==> src/rtl/filter_seq_ctrl.sv <==
// Sequencer for a filter datapath: resets and settles the filter, arms on a
// signed rising threshold crossing, then streams a window of filtered samples.
module filter_seq_ctrl #(
  parameter int unsigned DATA_W        = 16,
  parameter int unsigned SETTLE_CYCLES = 8
) (
  input  logic                     clk,
  input  logic                     reset,
  input  logic                     start,
  input  logic                     abort,
  input  logic signed [DATA_W-1:0] threshold,
  input  logic [7:0]               window_len,
  input  logic signed [DATA_W-1:0] filt_data,
  output logic                     filt_rst_n,
  output logic [DATA_W-1:0]        out_data,
  output logic                     out_valid,
  output logic                     out_last,
  output logic [15:0]              trig_ts,
  output logic                     busy,
  output logic                     done
);

  localparam int unsigned CNT_W       = 8;
  localparam logic [CNT_W-1:0] CLEAR_LAST  = CNT_W'(1);
  localparam logic [CNT_W-1:0] SETTLE_LAST = CNT_W'(SETTLE_CYCLES - 1);

  typedef enum logic [2:0] {
    IDLE,
    CLEAR,
    SETTLE,
    ARMED,
    CAPTURE,
    DONE
  } state_t;

  state_t                   state;
  logic signed [DATA_W-1:0] thr_q;
  logic signed [DATA_W-1:0] prev_q;
  logic [CNT_W-1:0]         len_q;
  logic [CNT_W-1:0]         cnt_q;
  logic [15:0]              ts_q;
  logic                     first_q;
  logic                     trig_c;

  // Rising crossing of the latched threshold, signed compare at full width
  assign trig_c = (filt_data >= thr_q) && (prev_q < thr_q);

  // Sequencer state, counters and all registered outputs
  always_ff @(posedge clk) begin
    if (reset) begin
      state      <= IDLE;
      thr_q      <= '0;
      prev_q     <= '0;
      len_q      <= '0;
      cnt_q      <= '0;
      ts_q       <= '0;
      first_q    <= 1'b0;
      filt_rst_n <= 1'b0;
      out_data   <= '0;
      out_valid  <= 1'b0;
      out_last   <= 1'b0;
      trig_ts    <= '0;
      busy       <= 1'b0;
      done       <= 1'b0;
    end else if (abort && (state != IDLE)) begin
      state      <= IDLE;
      cnt_q      <= '0;
      filt_rst_n <= 1'b0;
      out_valid  <= 1'b0;
      out_last   <= 1'b0;
      busy       <= 1'b0;
      done       <= 1'b0;
    end else begin
      case (state)
        IDLE: begin
          filt_rst_n <= 1'b0;
          done       <= 1'b0;
          if (start && !abort && (window_len != '0)) begin
            state <= CLEAR;
            thr_q <= threshold;
            len_q <= window_len;
            cnt_q <= '0;
            busy  <= 1'b1;
          end
        end
        CLEAR: begin
          if (cnt_q == CLEAR_LAST) begin
            state      <= SETTLE;
            cnt_q      <= '0;
            filt_rst_n <= 1'b1;
          end else begin
            cnt_q <= cnt_q + CNT_W'(1);
          end
        end
        SETTLE: begin
          if (cnt_q == SETTLE_LAST) begin
            state   <= ARMED;
            cnt_q   <= '0;
            ts_q    <= '0;
            first_q <= 1'b1;
          end else begin
            cnt_q <= cnt_q + CNT_W'(1);
          end
        end
        ARMED: begin
          // First armed cycle only primes prev so a pre-existing high level cannot trigger
          ts_q    <= ts_q + 16'd1;
          prev_q  <= filt_data;
          first_q <= 1'b0;
          if (!first_q && trig_c) begin
            state     <= CAPTURE;
            trig_ts   <= ts_q;
            out_data  <= filt_data;
            out_valid <= 1'b1;
            out_last  <= (len_q == CNT_W'(1));
            cnt_q     <= CNT_W'(1);
          end
        end
        CAPTURE: begin
          if (cnt_q == len_q) begin
            state     <= DONE;
            cnt_q     <= '0;
            out_valid <= 1'b0;
            out_last  <= 1'b0;
            busy      <= 1'b0;
            done      <= 1'b1;
          end else begin
            out_data <= filt_data;
            cnt_q    <= cnt_q + CNT_W'(1);
            out_last <= ((cnt_q + CNT_W'(1)) == len_q);
          end
        end
        DONE: begin
          state      <= IDLE;
          done       <= 1'b0;
          filt_rst_n <= 1'b0;
        end
        default: begin
          state <= IDLE;
        end
      endcase
    end
  end

endmodule

==> config.mk <==
export PLATFORM = asap7
export DESIGN_NAME = filter_seq_ctrl
export DESIGN_NICKNAME = d
export VERILOG_FILES = /design/src/rtl/filter_seq_ctrl.sv
export SDC_FILE = /design/constraint.sdc
export NUM_CORES = 1
export LEC_CHECK = 0
export BUFFER_PORTS_ARGS = -buffer_cell BUFx4_ASAP7_75t_R
export CAP_MARGIN = 20
export CORE_MARGIN = 2
export CORE_UTILIZATION = 38
export CORNER = TC
export CTS_CLUSTER_SIZE = 40
export DETAILED_ROUTE_END_ITERATION = 10
export SKIP_LAST_GASP = 1
export SYNTH_ARGS = -nofsm -noshare
export SYNTH_HDL_FRONTEND = slang
export SYNTH_SLANG_ARGS = --single-unit
==> constraint.sdc <==
# times in ps, capacitances in fF
create_clock -name clk -period 420 [get_ports clk]
set_clock_uncertainty 20 [all_clocks]
set_input_delay 42 -clock clk [delete_from_list [all_inputs] [get_ports clk]]
set_output_delay 42 -clock clk [all_outputs]
set_load 0.5 [all_outputs]
==> flow_summary.rst, run 1 <==
.. list-table::
   :header-rows: 1

   * - Metric
     - Value
   * - Setup slack of the critical path after layout
     - 20.0 ps
   * - Place WS
     - 27.2 ps
   * - Full die area
     - 346 µm²
   * - Vias in the first global route
     - 5677
   * - Max cap viols
     - 0
   * - Area grow syn2layout
     - 17.7%
   * - CP max stage delay
     - 75 ps
   * - Maximum frequency from static timing analysis
     - 2500 MHz
   * - Number of nets with antenna violations after routing
     - 0
   * - Post-synthesis average cell area
     - 0.127 µm²
   * - Clock-pin slew of the registers on the worst-case setup and hold paths
     - 29 ps
   * - Sequential cell area fraction in the yosys report
     - 0.377
   * - Detailed-route via count
     - 6168
   * - Final net count
     - 795
   * - WL/cell
     - 2.11 µm
   * - Most used flip-flop cell after synthesis
     - DFFHQNx1
   * - Yosys warns
     - 1
   * - Transition time at the pin with the least slew margin
     - 120 ps
   * - First-pass iteration count of the detailed router
     - 4
   * - Clock sink count
     - 105
   * - Residual overflow from global routing
     - 0
   * - Fill cell instance count of the final layout
     - 1058
   * - Critical path depth in cells
     - 9
   * - Pin count of the biggest net entering global routing
     - 43
   * - Design area
     - 95.5 µm²
   * - Placement Cell Area
     - 91.0 µm²
   * - # rows
     - 53
   * - Estimated wirelength of the detail-placed design
     - 1400 µm
   * - First-pass GRT wire length
     - 2880 µm
   * - Number of gates resized after CTS
     - 0
   * - Result of the run
     - finished, final reports clean
   * - Endpoints failing hold
     - 0
   * - Max Fanout on Critical Path
     - 18
   * - Setup bufs post-CTS
     - 0
   * - Tightest Hold Check Type
     - in -> reg
   * - CP startpoint kind
     - flip-flop
   * - Count of final max-slew check failures
     - 0
   * - H-tree levels
     - 3
   * - Yosys cell types
     - 37
   * - Fin crit share
     - 0.952
   * - Category of the critical setup timing path
     - reg -> reg
   * - Required time worst endpoint
     - 464 ps
   * - Top Family by Delay on Critical Path
     - compound AO/OA/AOI/OAI gates
   * - Weighted congestion reported at the end of routability-driven placement
     - 0.568
   * - Die extent in y
     - 18.6 µm
   * - Crit path capture type
     - flip-flop
   * - Tmin final
     - 400 ps
   * - Power per standard cell area
     - 8170 nW/µm²
   * - Number of synthesized register bits
     - 105
   * - Vias per Instance
     - 7.16
   * - Die width
     - 18.6 µm
   * - Final-report setup violation count
     - 0
   * - Overall power of the completed layout
     - 780 µW
   * - Arr. time, crit path
     - 444 ps
   * - Cell depth of the worst min-delay path
     - 3
   * - Buffer depth of the longest clock path
     - 2
   * - CTS hold repair buffers
     - 42
   * - Max VDD drop
     - 2.15 mV
   * - Summed negative setup slack over all endpoints
     - 0 ps
   * - Master cell of the clock root buffer
     - BUFx4
   * - Worst-case headroom to the max-slew limit
     - 0.623
   * - RSZ-0062 raised after global routing
     - no
   * - Wire length reported by the detailed router
     - 1820 µm
   * - Share of post-route cells with drive strength above 1
     - 0.442
   * - Critical-path top delay cell
     - DFFHQNx1
   * - Gate count after technology mapping
     - 639
   * - Port Buf Inserts
     - 80
   * - Leakage power total
     - 94.1 nW
   * - Standard cell core area
     - 208 µm²
   * - Fraction of synthesis flops using an asynchronous set or reset pin
     - 0
   * - GR Util All Layers
     - 0.0635
   * - Most frequent cell on the critical path
     - OA31x2
   * - DRC
     - 0
   * - Number of CTS-inserted buffers
     - 9
   * - Depth of the worst register-to-register path
     - 9
   * - Summed instance area of the synthesized netlist
     - 81.2 µm²
   * - Num ports
     - 81
   * - Count of buffering cells on the critical path with inverters included
     - 1
   * - Iter 0 DRT Violations
     - 180
   * - Net count after synthesis
     - 683
   * - Cells along the critical path
     - XNOR2x2, AND4x1, AND5x1, OA221x2, OA31x2, OA31x2, BUFx3, NAND2x1, OA211x2
   * - Ant. Diodes
     - 0
   * - Clock latency reported for the late side of the worst-skew pair
     - 67 ps
   * - Effective utilization at floorplan
     - 0.390
   * - TritonCTS clock tree
     - done
==> layout by cell type, fill, tap and decap left out, types with 7 or more instances in the layout <==
| master | count |
|---|---|
| DFFHQNx1 | 105 |
| XNOR2x2 | 24 |
| BUFx3 | 20 |
| AND4x1 | 10 |
| OA21x2 | 13 |
| AO32x1 | 7 |
| XOR2x2 | 8 |
| OR4x1 | 7 |
| AND5x1 | 7 |
| AO22x1 | 7 |
| BUFx2 | 45 |
| OA211x2 | 85 |
| INVx1 | 98 |
| AND2x2 | 17 |
| OR3x1 | 16 |
| AO21x1 | 44 |
| AND3x1 | 21 |
| NOR2x1 | 14 |
| OR2x2 | 13 |
| NAND2x1 | 59 |
| BUFx4 | 89 |
==> power breakdown <==
part,switching (mW),leakage (nW),internal (mW)
Clock,0.0940,1.71,0.0564
Sequential,0.0266,23.1,0.336
Combinational,0.122,69.3,0.145
==> sequential cells by signal, summed over array words and instances, names as in the netlist <==
| register | flops |
|---|---|
| busy | 1 |
| cnt_q | 8 |
| done | 1 |
| filt_rst_n | 1 |
| first_q | 1 |
| len_q | 8 |
| out_data | 16 |
| out_last | 1 |
| out_valid | 1 |
| prev_q | 16 |
| state | 3 |
| thr_q | 16 |
| trig_ts | 16 |
| ts_q | 16 |
==> worst min-delay path: stages <==
cell and delay [ps]:
BUFx2 15, BUFx4 24, OA211x2 30
==> area by class of cell <==
type	instances	area (µm²)	area share
clock inverter	2	0.146	0.00153
multi-input combinational	394	43.0	0.450
sequential	105	30.6	0.321
timing repair buffer	142	13.0	0.136
clock buffer	14	1.37	0.0143
inverter	99	4.34	0.0455
tap	106	3.09	0.0324
==> kinds of logic (layout without fill, tap and decap cells) <==
kind of cell | count (synthesis) | after routing | synth area share
fa+ha+maj | 5 | 5 | 0.00808
compound gates | 186 | 186 | 0.264
flops | 105 | 105 | 0.377
xor+xnor | 33 | 33 | 0.0654
simple gates | 170 | 170 | 0.192
buf+inv | 140 | 257 | 0.0931
==> synthesized netlist by cell type (14+ instances only) <==
cell type / instances / area (µm²)
AND2x2: 17 / 1.49
INVx1: 99 / 4.33
OR3x1: 16 / 1.40
NOR2x1: 14 / 1.22
NAND2x1: 59 / 5.16
AO21x1: 44 / 3.85
XNOR2x2: 24 / 3.85
AND3x1: 21 / 1.84
BUFx2: 37 / 2.70
OA211x2: 85 / 9.91
DFFHQNx1: 105 / 30.6
==> per-layer routing <==
layer / vias up / routed length, µm / track usage
M1: 2435 / - / -
M2: 3320 / 745 / 0.148
M3: 342 / 857 / 0.124
M4: 69 / 146 / 0.0172
M5: 2 / 69 / 0.0206
M6: 0 / 0 / 0
M7: - / 0 / 0
==> final timing paths <==
check                               from                        end  slack, ps
setup / recovery  thr_q[12]$_SDFFE_PP0P_  out_data[12]$_SDFFE_PP0P_         20
hold / removal             threshold[10]     thr_q[10]$_SDFFE_PP0P_          7
setup reg to reg  thr_q[12]$_SDFFE_PP0P_  out_data[12]$_SDFFE_PP0P_         20
hold reg to reg    ts_q[10]$_SDFFE_PP0P_      ts_q[11]$_SDFFE_PP0P_         50
==> per-stage QoR <==
stage	utilization	std cells	hold slack, ps
3_3_place_gp	0.438	804	49.1
6_report	0.460	862	6.89
4_1_cts	0.460	862	3.73
5_1_grt	0.460	862	0.541
2_1_floorplan	-	639	19.2
3_5_place_dp	0.438	804	48.9
No activity file was read; power rests on OpenSTA's default activity.
==> inputs of run 2 (changes only) <==
--- a/config.mk
+++ b/config.mk
@@ -5,6 +5,7 @@
 export SDC_FILE = /design/constraint.sdc
 export NUM_CORES = 1
 export LEC_CHECK = 0
+export ABC_AREA = 1
 export BUFFER_PORTS_ARGS = -buffer_cell BUFx4_ASAP7_75t_R
 export CAP_MARGIN = 20
 export CORE_MARGIN = 2
==> flow_summary.rst, run 2 <==
.. list-table::
   :header-rows: 1

   * - Metric
     - Value
   * - Die width
     - 19.6 µm
   * - Summed negative setup slack over all endpoints
     - 0 ps
   * - Iter 0 DRT Violations
     - 95
   * - Pin count of the biggest net entering global routing
     - 39
   * - Die extent in y
     - 19.6 µm
   * - Endpoints failing hold
     - 0
   * - Dominant cell type by area after synthesis
     - DFFHQNx1
   * - Depth of the worst register-to-register path
     - 12
   * - Required time worst endpoint
     - 453 ps
   * - Dominant cells by area after synthesis
     - DFFHQNx1 33%, AOI21x1 8.5%, OA21x2 8.0%, NAND2x1 6.6%, NOR2x1 5.6%
   * - Net count after synthesis
     - 787
   * - Critical-path top delay cell
     - DFFHQNx1
   * - Arr. time, crit path
     - 411 ps
   * - Clock sink count
     - 105
   * - DRC
     - 0
   * - Clock-pin slew of the registers on the worst-case setup and hold paths
     - 33 ps
   * - Detailed-route via count
     - 6436
   * - Most common cell after layout, fill and taps aside
     - INVx1
   * - Slack of the worst reg-to-reg path
     - 43 ps
   * - Yosys warns
     - 1
   * - Number of gates resized after CTS
     - 0
   * - Max cap viols
     - 0
   * - CP max stage delay
     - 89 ps
   * - Tmin final
     - 377 ps
   * - Sequential Area
     - 30.6 µm²
   * - Most used flip-flop cell after synthesis
     - DFFHQNx1
   * - Vias in the first global route
     - 6032
   * - Max Fanout on Critical Path
     - 16
   * - Overall power of the completed layout
     - 856 µW
   * - Most numerous cell types in the synthesized netlist
     - 110 x INVx1, 105 x DFFHQNx1, 72 x OA21x2, 70 x NAND2x1, 67 x AOI21x1
   * - Summed instance area of the synthesized netlist
     - 92.3 µm²
   * - Post-synthesis average cell area
     - 0.124 µm²
   * - Final-report setup violation count
     - 0
   * - Ant. Diodes
     - 0
   * - Fin crit share
     - 0.898
   * - Cells along the critical path
     - NAND2x2, NAND2x1, NAND2x1, NOR3x1, NAND2x1, NOR2x1, OAI21x1, NOR2x1, AOI21x1, BUFx3, OAI21x1, AOI21x1
   * - Weighted congestion reported at the end of routability-driven placement
     - 0.539
   * - TritonCTS clock tree
     - done
   * - WHS Endpoint
     - out_data[12]$_SDFFE_PP0P_
   * - End of the worst register-to-register path
     - out_data[3]$_SDFFE_PP0P_
   * - Sequential cell area fraction in the yosys report
     - 0.332
   * - Num ports
     - 81
   * - Full die area
     - 384 µm²
   * - Reg-to-reg startpoint
     - thr_q[6]$_SDFFE_PP0P_
   * - Proportion of netlist area held by the largest area contributor
     - 0.332
   * - Port Buf Inserts
     - 80
   * - CP startpoint kind
     - flip-flop
   * - Category of the critical setup timing path
     - reg -> reg
   * - Result of the run
     - finished, final reports clean
   * - Number of nets with antenna violations after routing
     - 0
   * - Maximum frequency from static timing analysis
     - 2650 MHz
   * - H-tree levels
     - 3
   * - Area grow syn2layout
     - 20.2%
   * - Power per standard cell area
     - 7720 nW/µm²
   * - Wire length reported by the detailed router
     - 1890 µm
   * - WL/cell
     - 1.86 µm
   * - Worst-case headroom to the max-slew limit
     - 0.641
   * - Buffer depth of the longest clock path
     - 2
   * - First-pass GRT wire length
     - 3050 µm
   * - Master cell of the clock root buffer
     - BUFx4
   * - Fill cell instance count of the final layout
     - 1224
   * - Crit path capture type
     - flip-flop
   * - Area of the multi-input gates
     - 53.3 µm²
   * - Standard cell core area
     - 239 µm²
   * - CP Launch Point
     - thr_q[6]$_SDFFE_PP0P_
   * - Share of post-route cells with drive strength above 1
     - 0.402
   * - Transition time at the pin with the least slew margin
     - 115 ps
   * - Clock latency reported for the late side of the worst-skew pair
     - 71 ps
   * - Yosys cell types
     - 38
   * - Residual overflow from global routing
     - 0
   * - Fraction of synthesis flops using an asynchronous set or reset pin
     - 0
   * - Most frequently used cell type in the post-synthesis netlist
     - INVx1
   * - RSZ-0062 raised after global routing
     - no
   * - # rows
     - 57
   * - Most frequent cell on the critical path
     - NAND2x1
   * - Max VDD drop
     - 2.72 mV
   * - Cell depth of the worst min-delay path
     - 4
   * - GR Util All Layers
     - 0.0603
   * - Tightest Hold Check Type
     - in -> reg
   * - Number of synthesized register bits
     - 105
   * - Leakage power total
     - 107 nW
   * - Count of final max-slew check failures
     - 0
   * - Effective utilization at floorplan
     - 0.387
   * - Number of CTS-inserted buffers
     - 9
   * - First-pass iteration count of the detailed router
     - 3
   * - Gate count after technology mapping
     - 743
   * - Estimated wirelength of the detail-placed design
     - 1450 µm
   * - Highest-count cells in the layout ignoring fill and taps
     - 110 x INVx1, 105 x DFFHQNx1, 89 x BUFx4
   * - Hold Startpoint
     - filt_data[12]
   * - Final net count
     - 943
   * - Vias per Instance
     - 6.32
run 2: power by group:
part / leakage [nW] / switching, mW / internal, mW
registers: 23.1 / 0.0246 / 0.324
clock network: 3.25 / 0.115 / 0.0951
logic: 80.2 / 0.162 / 0.135
run 2: cell families after synthesis:
group                      Yosys count  synth area share
buffers and inverters              150            0.0907
and+or+nand+nor                    225             0.242
AOI/OAI and AO/OA                  221             0.263
adders and majority gates            1           0.00142
xor gates and xnor gates            41            0.0714
DFF                                105             0.332
run 2: worst max path at each step:
stage | slack, ps | cells past startpoint | to
finish | 43 | 12 | out_data[3]$_SDFFE_PP0P_
global route | 24 | 12 | out_data[3]$_SDFFE_PP0P_
CTS | 43 | 12 | out_data[4]$_SDFFE_PP0P_
detailed placement | 50 | 12 | out_data[4]$_SDFFE_PP0P_
global placement | 52 | 7 | cnt_q[7]$_SDFFE_PP0P_
floorplan | 68 | 12 | out_data[0]$_SDFFE_PP0P_
run 2: worst max-delay path: cells and delay by family, from the launching register on:
| family | cells | cell delay, ps |
|---|---|---|
| simple gates | 7 | 123 |
| compound gates | 4 | 73 |
| flops | 1 | 89 |
| buf+inv | 1 | 50 |
run 2: final cells by class:
type | count | share of cell area
clock buffer | 11 | 0.0162
clock inverter | 5 | 0.00868
inverter | 114 | 0.0457
multi-input combinational | 488 | 0.481
sequential | 105 | 0.276
tap | 114 | 0.0300
timing repair buffer | 181 | 0.143
run 2: per-layer routing:
layer  vias up  GRT usage  wire, µm
M4          52     0.0237       125
M3         218      0.117       882
M6           0          0         0
M2        3455      0.139       827
M5           0     0.0135        55
M7           -          0         0
M1        2711          -         -
run 2: metrics by stage:
| step | area, µm² | util | hold slack, ps | instances | setup WS, ps |
|---|---|---|---|---|---|
| after floorplan | 92.3 | - | 32.8 | 743 | 68.5 |
| after global placement | 102 | 0.428 | 41.4 | 918 | 51.8 |
| after detailed placement | 102 | 0.428 | 42.1 | 918 | 50.4 |
| after CTS | 110 | 0.460 | 0.267 | 1003 | 42.9 |
| after global routing | 111 | 0.465 | 0.0751 | 1018 | 23.5 |
| final | 111 | 0.465 | 3.72 | 1018 | 42.8 |
run 2: repair_timing:
| item | CTS | global route |
|---|---|---|
| hold endpoints to repair | 70 | 15 |
| setup buffers | 0 | 0 |
| hold buffers | 69 | 15 |
